[config.mk]
export PLATFORM = ihp-sg13g2
export DESIGN_NAME = shr_load_seq
export DESIGN_NICKNAME = d
export VERILOG_FILES = /design/src/rtl/shr_pkg.sv /design/src/rtl/shr_bit_cnt.sv /design/src/rtl/shr_load_seq.sv
export SDC_FILE = /design/constraint.sdc
export NUM_CORES = 1
export LEC_CHECK = 0
export BUFFER_PORTS_ARGS = -buffer_cell sg13g2_buf_2
export CAP_MARGIN = 0
export CORE_AREA = 20 20 83 86
export DETAILED_ROUTE_END_ITERATION = 7
export DIE_AREA = 0 0 103 106
export PLACE_DENSITY_LB_ADDON = 0.25
export SETUP_SLACK_MARGIN = 0.05
export SYNTH_ARGS = -nofsm -noshare
export SYNTH_HDL_FRONTEND = slang
export SYNTH_SLANG_ARGS = --single-unit
[constraint.sdc]
create_clock -name clk -period 0.8 [get_ports clk]
set_input_delay 0.12 -clock clk [delete_from_list [all_inputs] [get_ports clk]]
set_output_delay 0.12 -clock clk [all_outputs]
set_load 0.02 [all_outputs]
[src/rtl/shr_pkg.sv]
// Opcode constants and sequencer state encoding shared by the shift-register
// datapath and everything that drives its opcode.
package shr_pkg;

  localparam logic [1:0] OPR_SHIFT = 2'd0;
  localparam logic [1:0] OPR_HOLD  = 2'd1;
  localparam logic [1:0] OPR_CLR   = 2'd2;

  typedef enum logic [1:0] {
    IDLE  = 2'd0,
    CLR   = 2'd1,
    SHIFT = 2'd2,
    FIN   = 2'd3
  } state_t;

endpackage

[src/rtl/shr_bit_cnt.sv]
// Shift-cycle counter: synchronous clear, enable, saturates at N-1 (terminal count).
// Registered count, tc decoded combinationally from it; no handshake.
module shr_bit_cnt #(
  parameter int N  = 4,
  parameter int CW = $clog2(N)
) (
  input  logic          clk,
  input  logic          rst,
  input  logic          clr_i,
  input  logic          en_i,
  output logic [CW-1:0] cnt_o,
  output logic          tc_o
);

  logic [CW-1:0] cnt_q;

  assign tc_o  = (cnt_q == CW'(N - 1));
  assign cnt_o = cnt_q;

  // Holding at terminal count keeps the counter from wrapping inside a command.
  always_ff @(posedge clk or posedge rst) begin
    if (rst) begin
      cnt_q <= '0;
    end else if (clr_i) begin
      cnt_q <= '0;
    end else if (en_i && !tc_o) begin
      cnt_q <= cnt_q + 1'b1;
    end
  end

endmodule

[src/rtl/shr_load_seq.sv]
// Converts load/clear commands into shift-register opcodes; load done N+1 cycles after accept.
// cmd_ready only in IDLE. SHR_LOAD_SEQ_PRECLR_EN inserts a clear cycle before every load.
module shr_load_seq
  import shr_pkg::*;
#(
  parameter int N = 4
) (
  input  logic         clk,
  input  logic         rst,
  input  logic         cmd_valid,
  output logic         cmd_ready,
  input  logic         cmd_clr,
  input  logic [N-1:0] cmd_data,
  output logic [1:0]   opr,
  output logic         r,
  output logic         busy,
  output logic         done
);

  localparam int CW = $clog2(N);

  state_t        state_q, state_d;
  logic [1:0]    opr_q, opr_d;
  logic          r_q, r_d;
  logic          busy_q, busy_d;
  logic          done_q, done_d;
  logic [N-1:0]  word_q, word_d;
  logic [CW-1:0] cnt;
  logic [CW-1:0] cnt_inc;
  logic          tc;
  logic          accept;
  logic          cnt_clr;
  logic          cnt_en;
  logic          go_shift;

  shr_bit_cnt #(.N(N), .CW(CW)) u_bit_cnt (
    .clk   (clk),
    .rst   (rst),
    .clr_i (cnt_clr),
    .en_i  (cnt_en),
    .cnt_o (cnt),
    .tc_o  (tc)
  );

  assign cmd_ready = (state_q == IDLE);
  assign accept    = cmd_valid & cmd_ready;
  assign cnt_inc   = cnt + 1'b1;

`ifdef SHR_LOAD_SEQ_PRECLR_EN
  // Remembers whether the CLR cycle belongs to a load (continue into SHIFT).
  logic load_q, load_d;
  assign go_shift = load_q;

  always_ff @(posedge clk or posedge rst) begin
    if (rst) begin
      load_q <= 1'b0;
    end else begin
      load_q <= load_d;
    end
  end

  always_comb begin
    load_d = load_q;
    if (accept) begin
      load_d = ~cmd_clr;
    end
  end
`else
  assign go_shift = 1'b0;
`endif

  always_comb begin
    state_d = state_q;
    opr_d   = opr_q;
    r_d     = r_q;
    busy_d  = busy_q;
    done_d  = 1'b0;
    word_d  = word_q;
    cnt_clr = 1'b0;
    cnt_en  = 1'b0;
    case (state_q)
      IDLE: begin
        opr_d  = OPR_HOLD;
        r_d    = 1'b0;
        busy_d = 1'b0;
        if (accept) begin
          busy_d  = 1'b1;
          cnt_clr = 1'b1;
          if (cmd_clr) begin
            state_d = CLR;
            opr_d   = OPR_CLR;
          end else begin
            word_d = cmd_data;
`ifdef SHR_LOAD_SEQ_PRECLR_EN
            state_d = CLR;
            opr_d   = OPR_CLR;
`else
            state_d = SHIFT;
            opr_d   = OPR_SHIFT;
            r_d     = cmd_data[0];
`endif
          end
        end
      end
      CLR: begin
        if (go_shift) begin
          state_d = SHIFT;
          opr_d   = OPR_SHIFT;
          r_d     = word_q[0];
        end else begin
          state_d = FIN;
          opr_d   = OPR_HOLD;
          r_d     = 1'b0;
          done_d  = 1'b1;
        end
      end
      SHIFT: begin
        // r already presents word[cnt]; line up the next bit for the following cycle.
        cnt_en = 1'b1;
        if (tc) begin
          state_d = FIN;
          opr_d   = OPR_HOLD;
          r_d     = 1'b0;
          done_d  = 1'b1;
        end else begin
          r_d = word_q[cnt_inc];
        end
      end
      FIN: begin
        state_d = IDLE;
        opr_d   = OPR_HOLD;
        r_d     = 1'b0;
        busy_d  = 1'b0;
      end
      default: begin
        state_d = IDLE;
        opr_d   = OPR_HOLD;
        r_d     = 1'b0;
        busy_d  = 1'b0;
      end
    endcase
  end

  always_ff @(posedge clk or posedge rst) begin
    if (rst) begin
      state_q <= IDLE;
      opr_q   <= OPR_HOLD;
      r_q     <= 1'b0;
      busy_q  <= 1'b0;
      done_q  <= 1'b0;
      word_q  <= '0;
    end else begin
      state_q <= state_d;
      opr_q   <= opr_d;
      r_q     <= r_d;
      busy_q  <= busy_d;
      done_q  <= done_d;
      word_q  <= word_d;
    end
  end

  assign opr  = opr_q;
  assign r    = r_q;
  assign busy = busy_q;
  assign done = done_q;

endmodule

==> out/qor.csv, run 1 <==
metric,value,unit
outcome,"complete, no violations",
FF-to-FF Start,state_q[1],
routed via count,438,
sequential share of power,59.5,%
global-route wire length before repair,2.86,mm
synth top area cells,"dfrbpq_1 55%, mux2_1 6.8%, a21oi_1 5.1%",
aggregate negative setup slack,0,ns
Internal,0.00159,W
RSZ-0062 raised after global routing,yes,
CTS root buf,buf_2,
NetSw,0.000561,W
Die Y,106,um
share of cells above drive strength 1,31.6,%
fmax,1340,MHz
GP Congestion,0.484,
"Clk pin slew, worst setup/hold paths",0.07,ns
Hold Path Stages,2,
Fillers,255,
Syn Nets,63,
Area Growth Syn to Fin,16.1,%
crit share post-route,93.0,%
vias in the first global route,456,
wl on Metal2,1.01,mm
Slew headroom,93.9,%
tap cells,0,
P_leak,163,nW
nets@finish,85,
Slew @ Worst Pin,0.154,ns
Metal4 WL,29,um
Cell variety after synth,19,
Post-Syn Area,1060,um^2
PD cells,1750,nW/um^2
1st-pass router iterations,4,
Final Instance Area,1230,um^2
Clock power frac,9.5,%
"Slowest-stage cell, CP",dfrbpq_2,
initial antenna violation count,0,
post-synth top area share,55.5,%
die area,10900,um^2
Max Cap Viol,0,
std cell rows,16,
hold_sp,cmd_data[2],
CTS H-tree depth,1,
Worst Reg2Reg Path Length in Cells,3,
Period minus WS final,0.744,ns
top layer used by detailed routing,Metal4,
worst setup path class,reg -> out,
WL final,1.76,mm
register area share after synthesis,55.5,%
DRT iter0 DRCs,45,
Initial Utilization,28.1,%
R2R Path End,word_q[1],
# clock sinks,12,
max-fanout violation count,0,
"commonest non-fill, non-tap cell in the layout",buf_2,
Final Total Pwr,0.00215,W
final setup skew,0.00703,ns
Max VDD drop,4990,uV
critical path peak fanout,7,
drt drc,0,
DRT antenna net count,0,
WL per Instance,23.2,um
fin. max-slew vios,0,
startpoint types,flip-flop,
largest net degree at the start of global routing,9,
max incr delay on CP,0.23,ns
Worst Path Required,0.68,ns
IO Count,14,
TritonCTS clock tree,built,
Synth Instances,55,
#FFs+latches synth,12,
sw frac,26.1,%
GRT Overall Usage,2.54,%
Worst Hold End,word_q[2],
Core Box Area,3770,um^2
CP top delay family,flip-flops,
Max clock buf depth,2,
vias per inst,5.76,
area post-placement,1160,um^2
Critical path buffers and inverters,1,
worst min path class,in -> reg,
R2R setup slack,0.10,ns
CP cell instances,nor2_2 -> buf_8,
Ant. Diodes,0,
DIE WIDTH,103,um
WP data arrival,0.62,ns
YS warnings,1,
post-detail-place hpwl,1.41,mm
GRT overflow,0,
Final Setup Violations,0,
I/O Buffers,13,
cell taking the most area after synthesis,dfrbpq_1,
"Clk Latency, worst-skew pair",0.17,ns
final hold violation count,0,
Setup crit end kind,output port,
synthesized area per cell,19.3,um^2
Logic pwr share,31.0,%
most frequent cells in the layout,"15 x buf_2, 10 x dfrbpq_1, 6 x nand3_1, 6 x a21oi_1, 6 x buf_1",
Metal3 WL,727,um
CTS buffer count,3,
[cell usage after synthesis]
cell type and count:
nand3_1 6, nand2_1 2, buf_8 1, dfrbpq_1 12, nor2_2 1, mux2_1 4
nand3b_1 2, nor2b_2 1, buf_16 1, nor2_1 2, nand2_2 1, a21oi_1 6
nor2b_1 2, o21ai_1 4, a21o_1 1, inv_1 5, and2_1 1, nand2b_1 2
nand4_1 1
[registers in the layout, indices dropped and copies added (netlist names)]
register and cells:
u_bit_cnt.cnt_o 2, r 1, state_q 2, opr 2, done 1, word_q 3
busy 1
[how the worst max path moves through the flow]
stage | from | endpoint | slack (ns) | depth (start not counted)
after floorplan | state_q[0] | word_q[2] | 0.06 | 4
after global placement | state_q[1] | r | 0.09 | 3
after detailed placement | state_q[1] | r | 0.06 | 3
after CTS | state_q[1] | cmd_ready | 0.06 | 2
after global routing | state_q[1] | cmd_ready | 0.01 | 2
final | state_q[1] | cmd_ready | 0.06 | 2
[final cells by class]
cell class	count	area, um^2	area share [%]
inverter	5	27.2	2.21
multi-input combinational	36	385	31.3
clock buffer	4	34.5	2.80
sequential	12	591	48.1
timing repair buffer	19	192	15.6
[what timing repair did]
item | in CTS | in global routing
endpoints found under the setup margin | 3 | 7
hold buffers | 0 | 0
setup buffers | 0 | 2
gates resized for setup | 2 | 2
pin swaps | 1 | 1
[per-layer routing]
metal | vias up | global-route usage (%)
Metal1 | 237 | -
Metal2 | 195 | 6.62
Metal5 | - | 0
Metal4 | 0 | 0
Metal3 | 6 | 3.95
[cells by family after synthesis]
logic type,after synthesis,synth area share [%]
and+or+nand+nor,21,18.8
AOI/OAI and AO/OA,11,9.76
DFF,12,55.5
buffers and inverters,7,9.08
muxes,4,6.85
[power groups by stage]
stage	Clock (W)	Combinational (W)	Sequential (W)
floorplan	0	0.000520	0.00129
global placement	0	0.000597	0.00129
detailed placement	0	0.000597	0.00129
CTS	0.000213	0.000636	0.00128
global route	0.000233	0.000735	0.00130
finish	0.000204	0.000668	0.00128
[per-stage QoR]
step                hold slack [ns]  utilization (%)  worst slack, ns  std cells
finish                        0.137             32.6           0.0561         76
global route                  0.127             32.6           0.0106         76
detailed placement            0.297             30.6           0.0600         70
floorplan                     0.229                -           0.0575         55
global placement              0.292             30.6           0.0906         70
CTS                           0.129             32.0           0.0553         74
Note: power is estimated with default switching activity, not from simulation.
==> run 2, diff against run 1 <==
--- a/config.mk
+++ b/config.mk
@@ -11,6 +11,7 @@
 export DETAILED_ROUTE_END_ITERATION = 7
 export DIE_AREA = 0 0 103 106
 export PLACE_DENSITY_LB_ADDON = 0.25
+export REMOVE_ABC_BUFFERS = 1
 export SETUP_SLACK_MARGIN = 0.05
 export SYNTH_ARGS = -nofsm -noshare
 export SYNTH_HDL_FRONTEND = slang
==> out/qor.csv, run 2 (synthesis results as in run 1) <==
metric,value,unit,change
Slew @ Worst Pin,0.156,ns,was 0.154 ns
Max VDD drop,8820,uV,was 4990 uV
RSZ-0062 raised after global routing,yes,,unchanged
Worst Reg2Reg Path Length in Cells,4,,was 3
CTS buffer count,3,,unchanged
worst min path class,in -> reg,,unchanged
tap cells,0,,unchanged
Logic pwr share,32.2,%,was 31.0%
# clock sinks,12,,unchanged
P_leak,163,nW,about the same
Core Box Area,3770,um^2,unchanged
worst hold slack,0.140,ns,was 0.137 ns
NetSw,0.000554,W,was 0.000561 W
fin. max-slew vios,0,,unchanged
CTS root buf,buf_2,,unchanged
Clock power frac,8.8,%,was 9.5%
"Clk Latency, worst-skew pair",0.16,ns,was 0.17 ns
startpoint types,flip-flop,,unchanged
CP Capture Point,cmd_ready,,unchanged
WL final,1.79,mm,was 1.76 mm
vias in the first global route,453,,was 456
global-route wire length before repair,2.66,mm,was 2.86 mm
max-fanout violation count,0,,unchanged
Internal,0.00159,W,about the same
Metal4 WL,86,um,was 29 um
GRT overflow,0,,unchanged
WP data arrival,0.61,ns,was 0.62 ns
sequential share of power,59.0,%,was 59.5%
routed via count,435,,was 438
Crit. Startpoint,state_q[0],,was state_q[1]
std cell rows,16,,unchanged
IO Count,14,,unchanged
R2R setup slack,0.09,ns,was 0.10 ns
Die Y,106,um,unchanged
DRT iter0 DRCs,33,,was 45
CTS H-tree depth,1,,unchanged
Slew headroom,93.8,%,was 93.9%
Metal3 WL,774,um,was 727 um
outcome,"complete, no violations",,unchanged
R2R Path End,busy,,was word_q[1]
initial antenna violation count,0,,unchanged
final setup skew,0.00157,ns,was 0.00703 ns
Max clock buf depth,2,,unchanged
"commonest non-fill, non-tap cell in the layout",buf_2,,unchanged
die area,10900,um^2,unchanged
sw frac,25.8,%,was 26.1%
drt drc,0,,unchanged
vias per inst,5.80,,was 5.76
Setup crit end kind,output port,,unchanged
Reg with most FFs,word_q,,unchanged
crit share post-route,91.1,%,was 93.0%
wl on Metal2,926,um,was 1.01 mm
DIE WIDTH,103,um,unchanged
PD cells,1740,nW/um^2,was 1750 nW/um^2
WL per Instance,23.8,um,was 23.2 um
I/O Buffers,13,,unchanged
"Clk pin slew, worst setup/hold paths",0.06,ns,was 0.07 ns
TritonCTS clock tree,built,,unchanged
Period minus WS final,0.729,ns,was 0.744 ns
fmax,1370,MHz,was 1340 MHz
Worst Path Required,0.68,ns,about the same
GP Congestion,0.484,,about the same
GRT Overall Usage,2.42,%,was 2.54%
nets@finish,85,,unchanged
1st-pass router iterations,4,,unchanged
share of cells above drive strength 1,36.0,%,was 31.6%
worst setup path class,reg -> out,,unchanged
Initial Utilization,28.1,%,unchanged
FF-to-FF Start,state_q[1],,unchanged
Area Growth Syn to Fin,16.8,%,was 16.1%
aggregate negative setup slack,0,ns,unchanged
critical path peak fanout,5,,was 7
DRT antenna net count,0,,unchanged
max reg flops,3,,unchanged
Ant. Diodes,0,,unchanged
largest net degree at the start of global routing,9,,unchanged
final hold violation count,0,,unchanged
Max Cap Viol,0,,unchanged
post-detail-place hpwl,1.41,mm,about the same
Fillers,257,,was 255
Final Setup Violations,0,,unchanged
most frequent cells in the layout,"16 x buf_2, 10 x dfrbpq_1, 6 x nand3_1, 5 x inv_1, 5 x a21oi_1",,"was 15 x buf_2, 10 x dfrbpq_1, 6 x nand3_1, 6 x a21oi_1, 6 x buf_1"
==> run 2: worst min-delay path by stage <==
stage	slack (ns)	startpoint	end	cells after the start
after floorplan	0.23	cmd_valid	opr[1]	2
after global placement	0.30	state_q[1]	state_q[1]	1
after detailed placement	0.30	opr[0]	opr[0]	2
after CTS	0.13	cmd_data[2]	word_q[2]	2
after global routing	0.12	cmd_data[2]	word_q[2]	2
final	0.14	cmd_data[2]	word_q[2]	2
==> run 2: per-layer routing <==
metal	GRT usage, %	part of all wire (%)
Metal2	6.34	52
Metal3	3.72	43
Metal4	0	4.8
Metal5	0	0
==> run 2: cell type report <==
type                    instances  area [um^2]  area share [%]
flip-flops and latches         12          591            47.8
repair buffers                 19          201            16.3
multi-input cells              36          390            31.5
inverters                       5         27.2            2.20
clock buffers                   3         27.2            2.20
==> run 2: power by group through the flow <==
stage / Sequential, W / Clock [W] / Combinational [W]
2_1_floorplan: 0.00132 / 0 / 0.000338
3_3_place_gp: 0.00128 / 0 / 0.000590
3_5_place_dp: 0.00128 / 0 / 0.000594
4_1_cts: 0.00127 / 0.000203 / 0.000638
5_1_grt: 0.00129 / 0.000220 / 0.000765
6_report: 0.00127 / 0.000189 / 0.000692
==> run 2: repair_timing <==
action	CTS	global route
setup endpoints to repair	3	6
setup buffers	0	3
pin swaps	1	1
hold endpoints to repair	0	0
hold buffers	0	0
gates resized for setup	3	5
==> run 2: worst max-delay path, stage by stage (launching register included) <==
cell and delay, ns:
dfrbpq_2 0.22, nor2_2 0.12, buf_8 0.11
==> run 2: metrics by stage <==
| stage | cell area (um^2) | total power (W) | setup WS [ns] | instances | util, % |
|---|---|---|---|---|---|
| floorplan | 991 | 0.00166 | 0.0567 | 53 | - |
| global placement | 1150 | 0.00187 | 0.0670 | 69 | 30.4 |
| detailed placement | 1150 | 0.00188 | 0.0126 | 69 | 30.4 |
| CTS | 1190 | 0.00211 | 0.0437 | 72 | 31.6 |
| global route | 1240 | 0.00228 | 0.0282 | 75 | 32.8 |
| finish | 1240 | 0.00215 | 0.0711 | 75 | 32.8 |
==> run 3, diff against run 2 <==
--- a/config.mk
+++ b/config.mk
@@ -5,14 +5,17 @@
 export SDC_FILE = /design/constraint.sdc
 export NUM_CORES = 1
 export LEC_CHECK = 0
+export ABC_AREA = 1
 export BUFFER_PORTS_ARGS = -buffer_cell sg13g2_buf_2
 export CAP_MARGIN = 0
 export CORE_AREA = 20 20 83 86
 export DETAILED_ROUTE_END_ITERATION = 7
 export DIE_AREA = 0 0 103 106
+export HOLD_SLACK_MARGIN = 0.03
 export PLACE_DENSITY_LB_ADDON = 0.25
 export REMOVE_ABC_BUFFERS = 1
 export SETUP_SLACK_MARGIN = 0.05
 export SYNTH_ARGS = -nofsm -noshare
 export SYNTH_HDL_FRONTEND = slang
+export SYNTH_HIERARCHICAL = 1
 export SYNTH_SLANG_ARGS = --single-unit
==> out/qor.csv, run 3 <==
metric,value,unit,change
synthesized area per cell,15.5,um^2,was 19.3 um^2
FF-to-FF Start,state_q[1],,unchanged
GP Congestion,0.488,,was 0.484
P_leak,153,nW,was 163 nW
Core Box Area,3770,um^2,unchanged
Simple-Gate Fraction of Synth Area,22.8,%,was 18.8%
CTS buffer count,3,,unchanged
Max VDD drop,7750,uV,was 8820 uV
I/O Buffers,13,,unchanged
nets@finish,108,,was 85
placed insts,91,,was 69
WL per Instance,19.6,um,was 23.8 um
max reg flops,4,,was 3
xor-xnor portion of the synthesized cell area,0,%,unchanged
drt drc,0,,unchanged
largest family of logic cells by synthesized area,simple AND/OR/NAND/NOR gates,,unchanged
Area Growth Syn to Fin,26.1,%,was 16.8%
YS warnings,4,,was 1
Worst Path Required,0.86,ns,was 0.68 ns
Reg with most FFs,word_q,,unchanged
GRT Overall Usage,2.78,%,was 2.42%
fin cells,99,,was 75
Initial Utilization,29.1,%,was 28.1%
DRT iter0 DRCs,12,,was 33
largest net degree at the start of global routing,9,,unchanged
initial antenna violation count,0,,unchanged
Max clock buf depth,2,,unchanged
final hold violation count,0,,unchanged
tap cells,0,,unchanged
global-route wire length before repair,3.21,mm,was 2.66 mm
FF/Latch Area,637,um^2,was 591 um^2
vias per inst,5.01,,was 5.80
synth top area cells,"dfrbpq_1 58%, nand2_1 8.6%, inv_1 7.9%",,"was dfrbpq_1 55%, mux2_1 6.8%, a21oi_1 5.1%"
Ant. Diodes,0,,unchanged
Crit. Startpoint,state_q[1],,was state_q[0]
Setup crit end kind,flip-flop,,was output port
CTS root buf,buf_2,,unchanged
startpoint types,flip-flop,,unchanged
std cell rows,16,,unchanged
hold_sp,cmd_data[1],,was cmd_data[2]
outcome,"complete, no violations",,unchanged
routed via count,496,,was 435
share of cells above drive strength 1,36.4,%,was 36.0%
TritonCTS clock tree,built,,unchanged
WP data arrival,0.83,ns,was 0.61 ns
ys flop type,dfrbpq_1,,unchanged
DRT antenna net count,0,,unchanged
crit share post-route,95.6,%,was 91.1%
post-cts hold buffer count,0,,unchanged
"Clk pin slew, worst setup/hold paths",0.07,ns,was 0.06 ns
critical path peak fanout,8,,was 5
final worst-path setup slack,0.0355,ns,was 0.0711 ns
Die Y,106,um,unchanged
DP Worst Slack,-0.0181,ns,was 0.0126 ns
PD cells,1740,nW/um^2,about the same
die area,10900,um^2,unchanged
cell taking the most area after synthesis,dfrbpq_1,,unchanged
max-fanout violation count,0,,unchanged
Synth Instances,71,,was 55
mux cell area share after synthesis,0,%,was 6.85%
1st-pass router iterations,5,,was 4
Cell variety after synth,14,,was 19
post-synth top area share,58.0,%,was 55.5%
# clock sinks,13,,was 12
register area share after synthesis,58.0,%,was 55.5%
fin. max-slew vios,0,,unchanged
Post-Syn Area,1100,um^2,was 1060 um^2
Slew headroom,93.3,%,was 93.8%
Final Instance Area,1380,um^2,was 1240 um^2
area post-placement,1280,um^2,was 1150 um^2
RSZ-0062 raised after global routing,yes,,unchanged
worst setup path class,reg -> reg,,was reg -> out
Compound-Gate Fraction of Synth Area,9.92,%,was 9.76%
Period minus WS final,0.765,ns,was 0.729 ns
Max Cap Viol,0,,unchanged
#FFs+latches synth,13,,was 12
GRT overflow,0,,unchanged
CTS H-tree depth,1,,unchanged
IO Count,14,,unchanged
most frequent cells in the layout,"18 x buf_2, 15 x inv_1, 13 x nand2_1, 13 x dfrbpq_1, 7 x buf_1",,"was 16 x buf_2, 10 x dfrbpq_1, 6 x nand3_1, 5 x inv_1, 5 x a21oi_1"
"commonest non-fill, non-tap cell in the layout",buf_2,,unchanged
WL final,1.94,mm,was 1.79 mm
worst min path class,in -> reg,,unchanged
Fillers,258,,was 257
aggregate negative setup slack,0,ns,unchanged
Final Setup Violations,0,,unchanged
Slew @ Worst Pin,0.169,ns,was 0.156 ns
vias in the first global route,530,,was 453
most numerous cell in the Yosys netlist,inv_1,,was dfrbpq_1
Final Total Pwr,0.00241,W,was 0.00215 W
final setup skew,0.00206,ns,was 0.00157 ns
DIE WIDTH,103,um,unchanged
"Clk Latency, worst-skew pair",0.17,ns,was 0.16 ns
Multi-input gate area,376,um^2,was 390 um^2
post-detail-place hpwl,1.50,mm,was 1.41 mm
synth cell count leaders,"16 x inv_1, 13 x dfrbpq_1, 13 x nand2_1",,"was 12 x dfrbpq_1, 6 x a21oi_1, 6 x nand3_1"
fmax,1310,MHz,was 1370 MHz
==> run 3: cell types whose count changed in the layout (fill, tap and decap cells not counted), moves of 3 or more <==
cell | previous run | this run
buf_1 | 3 | 7
dfrbpq_1 | 10 | 13
inv_1 | 5 | 15
inv_2 | 0 | 4
mux2_1 | 4 | 0
nand2_1 | 2 | 13
nand2_2 | 1 | 5
nand3_1 | 6 | 2
nor2_2 | 1 | 5
==> run 3: worst max-delay path, cell delays in order, from the launching register on <==
cell,delay (ns)
dfrbpq_1,0.20
nor2_2,0.07
nand2_2,0.06
nor2_2,0.15
buf_1,0.11
o21ai_1,0.05
==> run 3: routing by layer <==
metal / up-vias / part of all wire (%) / wire (um) / global-route usage [%]
Metal4: 0 / 0.46 / 9 / 0
Metal1: 281 / - / - / -
Metal2: 213 / 51 / 999 / 6.53
Metal5: - / 0 / 0 / 0
Metal3: 2 / 48 / 935 / 4.84
==> run 3: cell families (layout without fill, tap and decap cells) <==
| kind of cell | count (synthesis) | in the layout |
|---|---|---|
| and+or+nand+nor | 29 | 29 |
| buffers and inverters | 18 | 46 |
| DFF | 13 | 13 |
| AOI/OAI and AO/OA | 11 | 11 |
==> run 3: path summary, 6_finish.rpt <==
check	endpoint	slack [ns]	cells after the start
min in group asynchronous	u_bit_cnt/cnt_o[0]	0.17	2
setup reg to reg	word_q[2]	0.04	5
setup / recovery	word_q[2]	0.04	5
max in group asynchronous	opr[0]	0.43	3
hold / removal	word_q[1]	0.11	3
hold reg to reg	opr[1]	0.30	2
==> run 3: per-stage QoR <==
stage / hold WS (ns) / utilization (%)
after global placement: 0.288 / 34.0
after global routing: 0.0868 / 36.7
after CTS: 0.0979 / 35.9
final: 0.106 / 36.7
after floorplan: 0.219 / -
after detailed placement: 0.289 / 34.0
==> run 3: timing repair <==
action	4_1_cts	5_1_grt
endpoints found under the setup margin	6	12
pin swaps	0	3
resized for setup	3	6
setup buffers	2	2
==> run 3: final cells by class <==
cell class / count / share of cell area [%]
Inverter: 18 / 7.60
Timing Repair Buffer: 24 / 16.9
Sequential cell: 13 / 46.0
Multi-Input combinational cell: 40 / 27.1
Clock buffer: 3 / 1.97
Clock inverter: 1 / 0.393
==> run 3: report_power, final <==
part	switching [W]	total [W]	internal (W)
combinational	0.000482	0.000857	0.000375
clock	0.000127	0.000207	0.0000791
sequential	0.0000768	0.00134	0.00127
